`src/rtl/snow64_issue_scheduler_pkg.sv`:
```
// snow64_issue_scheduler_pkg: decoded-instruction layout, unit/state encodings and register-usage types
package snow64_issue_scheduler_pkg;
  typedef struct packed {
    logic [2:0]  group;
    logic        op_type;
    logic [3:0]  ra;
    logic [3:0]  rb;
    logic [3:0]  rc;
    logic [3:0]  oper;
    logic [63:0] signext_imm;
    logic        nop;
  } decoded_t;
  typedef enum logic [1:0] {unit_alu, unit_cf, unit_mem, unit_io} issue_unit_t;
  localparam logic [0:0] st_run = 1'b0;
  localparam logic [0:0] st_br_wait = 1'b1;
  typedef struct packed {
    logic uses_ra_src;
    logic uses_rb;
    logic uses_rc;
    logic writes_ra;
    logic is_branch;
    logic illegal;
  } reg_usage_t;
  localparam logic [3:0] op_alu_inv = 4'd10;
  localparam logic [3:0] op_alu_add_pc_simm12 = 4'd12;
  localparam logic [3:0] op_cf_jmp = 4'd2;
  localparam logic [3:0] op_cf_reti = 4'd5;
  localparam logic [3:0] op_cf_cpy_reg_ie = 4'd6;
  localparam logic [3:0] op_cf_cpy_reg_idsta = 4'd8;
  localparam logic [3:0] op_cf_cpy_ie_reg = 4'd9;
  localparam logic [3:0] op_cf_cpy_idsta_reg = 4'd11;
  localparam logic [3:0] op_ldst_io_last = 4'd8;
  localparam logic [3:0] op_io_out = 4'd8;
  function automatic issue_unit_t unit_of(input logic [2:0] group);
    return group == 3'd0 ? unit_alu : group == 3'd1 ? unit_cf : group == 3'd4 ? unit_io : unit_mem;
  endfunction
endpackage

```
`src/rtl/snow64_reg_usage_decode.sv`:
```
// snow64_reg_usage_decode: combinational group/oper to register-usage and legality
module snow64_reg_usage_decode
  import snow64_issue_scheduler_pkg::*;
(
  input  logic [2:0]  group,
  input  logic [3:0]  oper,
  output reg_usage_t  usage
);
  logic g0, g1, g2, g3, g4, bad, cf_br, cf_src, cf_dst;
  assign g0 = group == 3'd0;
  assign g1 = group == 3'd1;
  assign g2 = group == 3'd2;
  assign g3 = group == 3'd3;
  assign g4 = group == 3'd4;
  assign bad = group > 3'd4 || (g0 && oper > op_alu_add_pc_simm12) || (g1 && oper > op_cf_cpy_idsta_reg)
    || ((g2 || g3 || g4) && oper > op_ldst_io_last);
  assign cf_br = g1 && (oper <= op_cf_jmp || oper == op_cf_reti);
  assign cf_src = g1 && (oper <= op_cf_jmp || oper >= op_cf_cpy_ie_reg);
  assign cf_dst = g1 && oper >= op_cf_cpy_reg_ie && oper <= op_cf_cpy_reg_idsta;
  assign usage.illegal = bad;
  assign usage.is_branch = !bad && cf_br;
  assign usage.writes_ra = !bad && (g0 || g2 || (g4 && oper != op_io_out) || cf_dst);
  assign usage.uses_ra_src = !bad && (g3 || (g4 && oper == op_io_out) || cf_src);
  assign usage.uses_rb = !bad && ((g0 && oper != op_alu_add_pc_simm12) || g2 || g3 || g4);
  assign usage.uses_rc = !bad && ((g0 && oper < op_alu_inv) || g2 || g3);
endmodule

```
`src/rtl/snow64_issue_scheduler.sv`:
```
// snow64_issue_scheduler: single-issue scheduler with register scoreboard, unit routing and branch hold
module snow64_issue_scheduler
  import snow64_issue_scheduler_pkg::*;
#(
  parameter int NUM_REGS = 16
) (
  input  logic                clk,
  input  logic                rst,
  input  logic                in_valid,
  output logic                in_ready,
  input  decoded_t            in_decoded,
  output decoded_t            out_decoded,
  output logic                out_alu_valid,
  input  logic                out_alu_ready,
  output logic                out_cf_valid,
  input  logic                out_cf_ready,
  output logic                out_mem_valid,
  input  logic                out_mem_ready,
  output logic                out_io_valid,
  input  logic                out_io_ready,
  input  logic                wb_valid,
  input  logic [3:0]          wb_index,
  input  logic                br_done,
  output logic                illegal,
  output logic [NUM_REGS-1:0] sb_pending
);
  reg_usage_t usage;
  issue_unit_t slot_unit;
  logic slot_valid, hazard, sel_ready, handoff, accept, issue;
  logic [0:0] state;
  logic [NUM_REGS-1:0] sb_next;
  snow64_reg_usage_decode u_decode (
    .group(in_decoded.group),
    .oper(in_decoded.oper),
    .usage(usage)
  );
  assign hazard = !in_decoded.nop && (((usage.uses_ra_src || usage.writes_ra) && sb_pending[in_decoded.ra])
    || (usage.uses_rb && sb_pending[in_decoded.rb]) || (usage.uses_rc && sb_pending[in_decoded.rc]));
  assign sel_ready = slot_unit == unit_alu ? out_alu_ready : slot_unit == unit_cf ? out_cf_ready
    : slot_unit == unit_mem ? out_mem_ready : out_io_ready;
  assign handoff = slot_valid && sel_ready;
  assign in_ready = !rst && state == st_run && !hazard && (!slot_valid || handoff);
  assign accept = in_valid && in_ready;
  assign issue = accept && !in_decoded.nop && !usage.illegal;
  assign out_alu_valid = slot_valid && slot_unit == unit_alu;
  assign out_cf_valid = slot_valid && slot_unit == unit_cf;
  assign out_mem_valid = slot_valid && slot_unit == unit_mem;
  assign out_io_valid = slot_valid && slot_unit == unit_io;
  // writeback clear applies before the accept set, so a same-index collision leaves the bit set
  assign sb_next = (sb_pending & ~(wb_valid ? NUM_REGS'(1) << wb_index : '0))
    | (issue && usage.writes_ra ? NUM_REGS'(1) << in_decoded.ra : '0);
  always_ff @(posedge clk) begin
    if (rst) begin
      state <= st_run;
      slot_valid <= 1'b0;
      slot_unit <= unit_alu;
      out_decoded <= '0;
      illegal <= 1'b0;
      sb_pending <= '0;
    end else begin
      state <= state == st_run ? (issue && usage.is_branch ? st_br_wait : st_run) : (br_done ? st_run : st_br_wait);
      slot_valid <= issue ? 1'b1 : handoff ? 1'b0 : slot_valid;
      slot_unit <= issue ? unit_of(in_decoded.group) : slot_unit;
      out_decoded <= issue ? in_decoded : out_decoded;
      illegal <= accept && !in_decoded.nop && usage.illegal;
      sb_pending <= sb_next;
    end
  end
endmodule

```
`config.mk`:
```
export PLATFORM = ihp-sg13g2
export DESIGN_NAME = snow64_issue_scheduler
export DESIGN_NICKNAME = d
export VERILOG_FILES = /design/src/rtl/snow64_issue_scheduler_pkg.sv /design/src/rtl/snow64_reg_usage_decode.sv /design/src/rtl/snow64_issue_scheduler.sv
export SDC_FILE = /design/constraint.sdc
export NUM_CORES = 1
export LEC_CHECK = 0
export ABC_AREA = 1
export BUFFER_PORTS_ARGS = -buffer_cell sg13g2_buf_2
export CAP_MARGIN = 20
export CORE_MARGIN = 20
export CORE_UTILIZATION = 56
export CTS_BUF_LIST = sg13g2_buf_16
export DETAILED_ROUTE_END_ITERATION = 16
export PLACE_DENSITY_LB_ADDON = 0.3
export SLEW_MARGIN = 40
export SYNTH_ARGS = -nofsm -noshare
export SYNTH_HDL_FRONTEND = slang
export SYNTH_SLANG_ARGS = --single-unit
```
`constraint.sdc`:
```
create_clock -name clk -period 2.16 [get_ports clk]
set_input_delay 0 -clock clk [delete_from_list [all_inputs] [get_ports clk]]
set_output_delay 0 -clock clk [all_outputs]
set_load 0.03 [all_outputs]
```
==> run summary <==
The final weighted congestion in routability-driven placement is 0.584. The net count of the finished layout came out at 1,175. The setup TNS after final layout is 0 ns.

The number of max-capacitance violations reported is 0. The unique cell type count in the Yosys netlist is 29. The cell depth of the worst flop-to-flop path came out at 12. The slowest cell on the critical path is sg13g2_dlygate4sd3_1. The number of top-level pins is 205. The cell area that synthesis handed to floorplanning was 10,200 sq um. The signal on the critical path passes through dlygate4sd3_1, buf_2, buf_1, nand2_1, nor2b_1, nor2_1, nand3_1, nand3_1, nand2_1, nand2_1, nand3_1, nand2_2, nand3_1, nor2b_2, buf_8, buf_1, buf_2, o21ai_1, nor2_1. After legalization and detailed placement, the total HPWL measured 19,800 microns. The average routed wire per standard cell is 26.5 microns.

For this run, the top clock speed supported by timing is 0.503 GHz. The number of clock sinks is 106. The number of detailed-routing iterations run before antenna repair is 5. The initial antenna violation count is 0. The detailed-routing wirelength on Metal2 came out at 15,300 microns. The pre-CTS worst setup slack is 0.286 ns. The normalized max-slew margin came out at 90.4%. The number of rows in the core area is 34. In the detailed route, the total length drawn on Metal4 is 1820 microns.

The clock buffer count from CTS came out at 17. The area used by multi-input combinational logic is 3960 sq um. The first-pass GRT wire length is 42,600 microns. On the critical path the largest part of the delay comes from buffers and inverters. The number of antenna cells inserted came out at 0. The final critical-path share of the clock period is 92.1%.

The number of tap instances came out at 0. The per-instance average area after synthesis is 15.4 sq um. Compared with the post-synthesis result, the final layout area differs by 42.1%.

The data required time at the worst endpoint is 2.25 ns. TritonCTS built the clock tree. The number of hold-slack violations in the final timing report came out at 0. The tree is rooted in a sg13g2_buf_16. The worst setup path is of the in2reg kind. The arrival time at the worst endpoint is 2.08 ns. The top fanout value on the critical path is 8. The longest clock path from root to sink contains 2 buffers. With fillers left out, the area of the finished cells amounts to 14,500 sq um. The worst hold path belongs to the class in2reg. The clock network latency to the later pin of the worst-skew pair came out at 0.21 ns. After detailed routing, the number of remaining DRC violations is 0. The slew at the pin with the worst max-slew slack came out at 0.241 ns. The post-route antenna net violation count came out at 0.

The routed design could run at a clock period as short as 1.99 ns. For this configuration, the core starts out at a cell density of 58.9%. The count of warnings emitted by yosys is 1. The first routing iteration left 384 violations. The final worst-path setup slack is 0.170 ns. The number of max-fanout violations in the final report is 1.

Entering global routing, the biggest net connects 17 pins. The count of input and output buffers came out at 204. Excluding fillers, the count of instances in the completed layout stands at 1,081. The global route total overflow is 0. The buffering stage count on the worst path with inverters included came out at 6. The placed cell area came out at 12,400 sq um. The checks that failed: max-fanout violations.

Synthesis produced a netlist whose cell count is 660. The worst clock skew on the final layout came out at 0.00630 ns. The floorplan die height came out at 175 microns. Across the whole layout, storage elements account for 5190 sq um. Measured along the x axis, the die boundary spans 175 microns. The maximum single-stage delay on the critical path is 0.36 ns. The final number of setup-violating endpoints is 0. The number of inserted filler cells in the final layout came out at 663. The leakage power came out at 0.294 uW. The total length of routed Metal3 wires came out at 11,500 microns.

The total routing usage reported by global routing came out at 12.3%. The most repeated library cell on the critical path is sg13g2_nand3_1. The worst setup path is captured at a register. The vias per cell is 5.54. The proportion of synthesized chip area in sequential cells came out at 51.0%. The area of the placeable core came out at 17,300 sq um.

The flip-flop and latch count after synthesis is 106. The placed instance count came out at 981. The die covers 30,600 sq um. The fraction of layout instances using a drive strength above 1 is 22.8%. The total number of vias came out at 5,986. The flow ran to the end, but the final reports show violations. The via count of the first global-routing pass is 5,888.

The final layout contains routed wiring with a total length of 28,700 microns. The count of cells along the worst hold path came out at 3. The clock-pin slew on the worst setup and hold paths is 0.03 ns.

The critical path runs through a total of 19 cells. The power per cell area is 344 nW/um^2. The CTS H-tree depth is 4. The sort of element at the start of the critical path is an input port. The largest voltage drop on the vdd net is 6.25 mV. The number of slew-limit violations in the final report was 0.
-- where the power goes --
group | internal (uW) | switching, uW | total (uW)
Sequential | 2740 | 24.2 | 2760
Clock | 1140 | 585 | 1730
Combinational | 209 | 270 | 479
Total | 4090 | 879 | 4970
-- Yosys cell counts (all sizes together) --
| cell | number | area [sq um] |
|---|---|---|
| tiehi | 1 | 7.26 |
| and2 | 1 | 9.07 |
| nor3 | 8 | 87.1 |
| a22oi | 2 | 21.7 |
| dfrbpq | 106 | 5190 |
| buf | 41 | 809 |
| a221oi | 1 | 14.5 |
| nor2b | 10 | 94.3 |
| nand3 | 64 | 581 |
| nand2 | 57 | 421 |
| nand2b | 4 | 41.7 |
| o21ai | 107 | 971 |
| and3 | 4 | 50.8 |
| nor2 | 187 | 1370 |
| a21oi | 31 | 287 |
| inv | 35 | 212 |
| or2 | 1 | 9.07 |
-- flip-flops by register name, indices dropped and copies added, names as in the netlist --
| name | cells |
|---|---|
| out_decoded | 85 |
| sb_pending | 16 |
| slot_unit | 2 |
| illegal | 1 |
| slot_valid | 1 |
| state | 1 |
-- worst paths after layout --
kind	startpoint	endpoint	slack (ns)
setup / recovery	in_decoded[78]	out_decoded[41]	0.17
hold / removal	in_decoded[72]	out_decoded[72]	0.03
setup reg to reg	slot_unit[1]	out_decoded[41]	0.31
hold reg to reg	out_decoded[0]	out_decoded[0]	0.28
-- routing by layer --
layer   track usage (%)  vias to the layer above  part of all wire [%]
Metal5                0                        -                 0.042
Metal3             17.5                      256                    40
Metal1                -                     2977                     -
Metal2             32.7                     2749                    53
Metal4             1.08                        4                   6.3
-- cells in the final DEF (no fill, tap or decap), types with 2 or more instances in the layout --
master | synthesis | final
sg13g2_buf_2 | 4 | 210
sg13g2_nor2_1 | 184 | 184
sg13g2_o21ai_1 | 107 | 107
sg13g2_dfrbpq_1 | 106 | 106
sg13g2_tiehi | 1 | 106
sg13g2_dlygate4sd3_1 | 0 | 75
sg13g2_nand3_1 | 64 | 64
sg13g2_nand2_1 | 55 | 55
sg13g2_buf_1 | 14 | 46
sg13g2_inv_1 | 29 | 35
sg13g2_a21oi_1 | 30 | 30
sg13g2_buf_16 | 8 | 17
sg13g2_nor2b_1 | 9 | 9
sg13g2_nor3_1 | 6 | 6
sg13g2_inv_2 | 5 | 5
sg13g2_and3_1 | 4 | 4
sg13g2_nor2_2 | 3 | 3
sg13g2_nand2b_1 | 3 | 3
sg13g2_nand2_2 | 2 | 2
sg13g2_a22oi_1 | 2 | 2
sg13g2_nor3_2 | 2 | 2
sg13g2_buf_8 | 10 | 2
-- stage by stage --
stage | power [uW] | utilization (%) | hold slack [ns]
floorplan | 3020 | - | 0.114
global placement | 3150 | 71.7 | 0.185
detailed placement | 3160 | 71.7 | 0.186
CTS | 4950 | 83.5 | 0.00533
global route | 5090 | 83.7 | 0.0172
finish | 4970 | 83.7 | 0.0268
-- cell families (layout without fill, tap and decap cells) --
kind of cell,Yosys count,after routing,share of synthesized area [%]
buffers and inverters,76,392,10.0
AND/OR/NAND/NOR,336,336,26.2
AO/OA/AOI/OAI,141,141,12.7
flip-flops,106,106,51.0
other,1,106,0.0713
-- layout make-up --
cell class	count	share of cell area, %
sequential	106	35.9
multi-input combinational	477	27.4
timing repair buffer	334	24.4
clock buffer	17	5.33
tie	106	5.32
inverter	35	1.47
clock inverter	6	0.226
-- timing repair --
action / in CTS / in global routing
resized for setup: 0 / 3
endpoints found under the setup margin: 0 / 39
setup buffers: 0 / 2
endpoints found under the hold margin: 76 / 0
hold buffers: 75 / 0
-- worst reg2reg max path, stage delays in order (launching register included) --
cell and delay [ns]:
sg13g2_dfrbpq_1 0.22, sg13g2_inv_1 0.11, sg13g2_nand3_1 0.12, sg13g2_and3_1 0.10, sg13g2_and3_1 0.09, sg13g2_nor3_1 0.14, sg13g2_nand3_1 0.17, sg13g2_nor2b_2 0.14
sg13g2_buf_8 0.12, sg13g2_buf_1 0.18, sg13g2_buf_2 0.18, sg13g2_o21ai_1 0.09, sg13g2_nor2_1 0.06
Note: power is estimated with default switching activity, not from simulation.
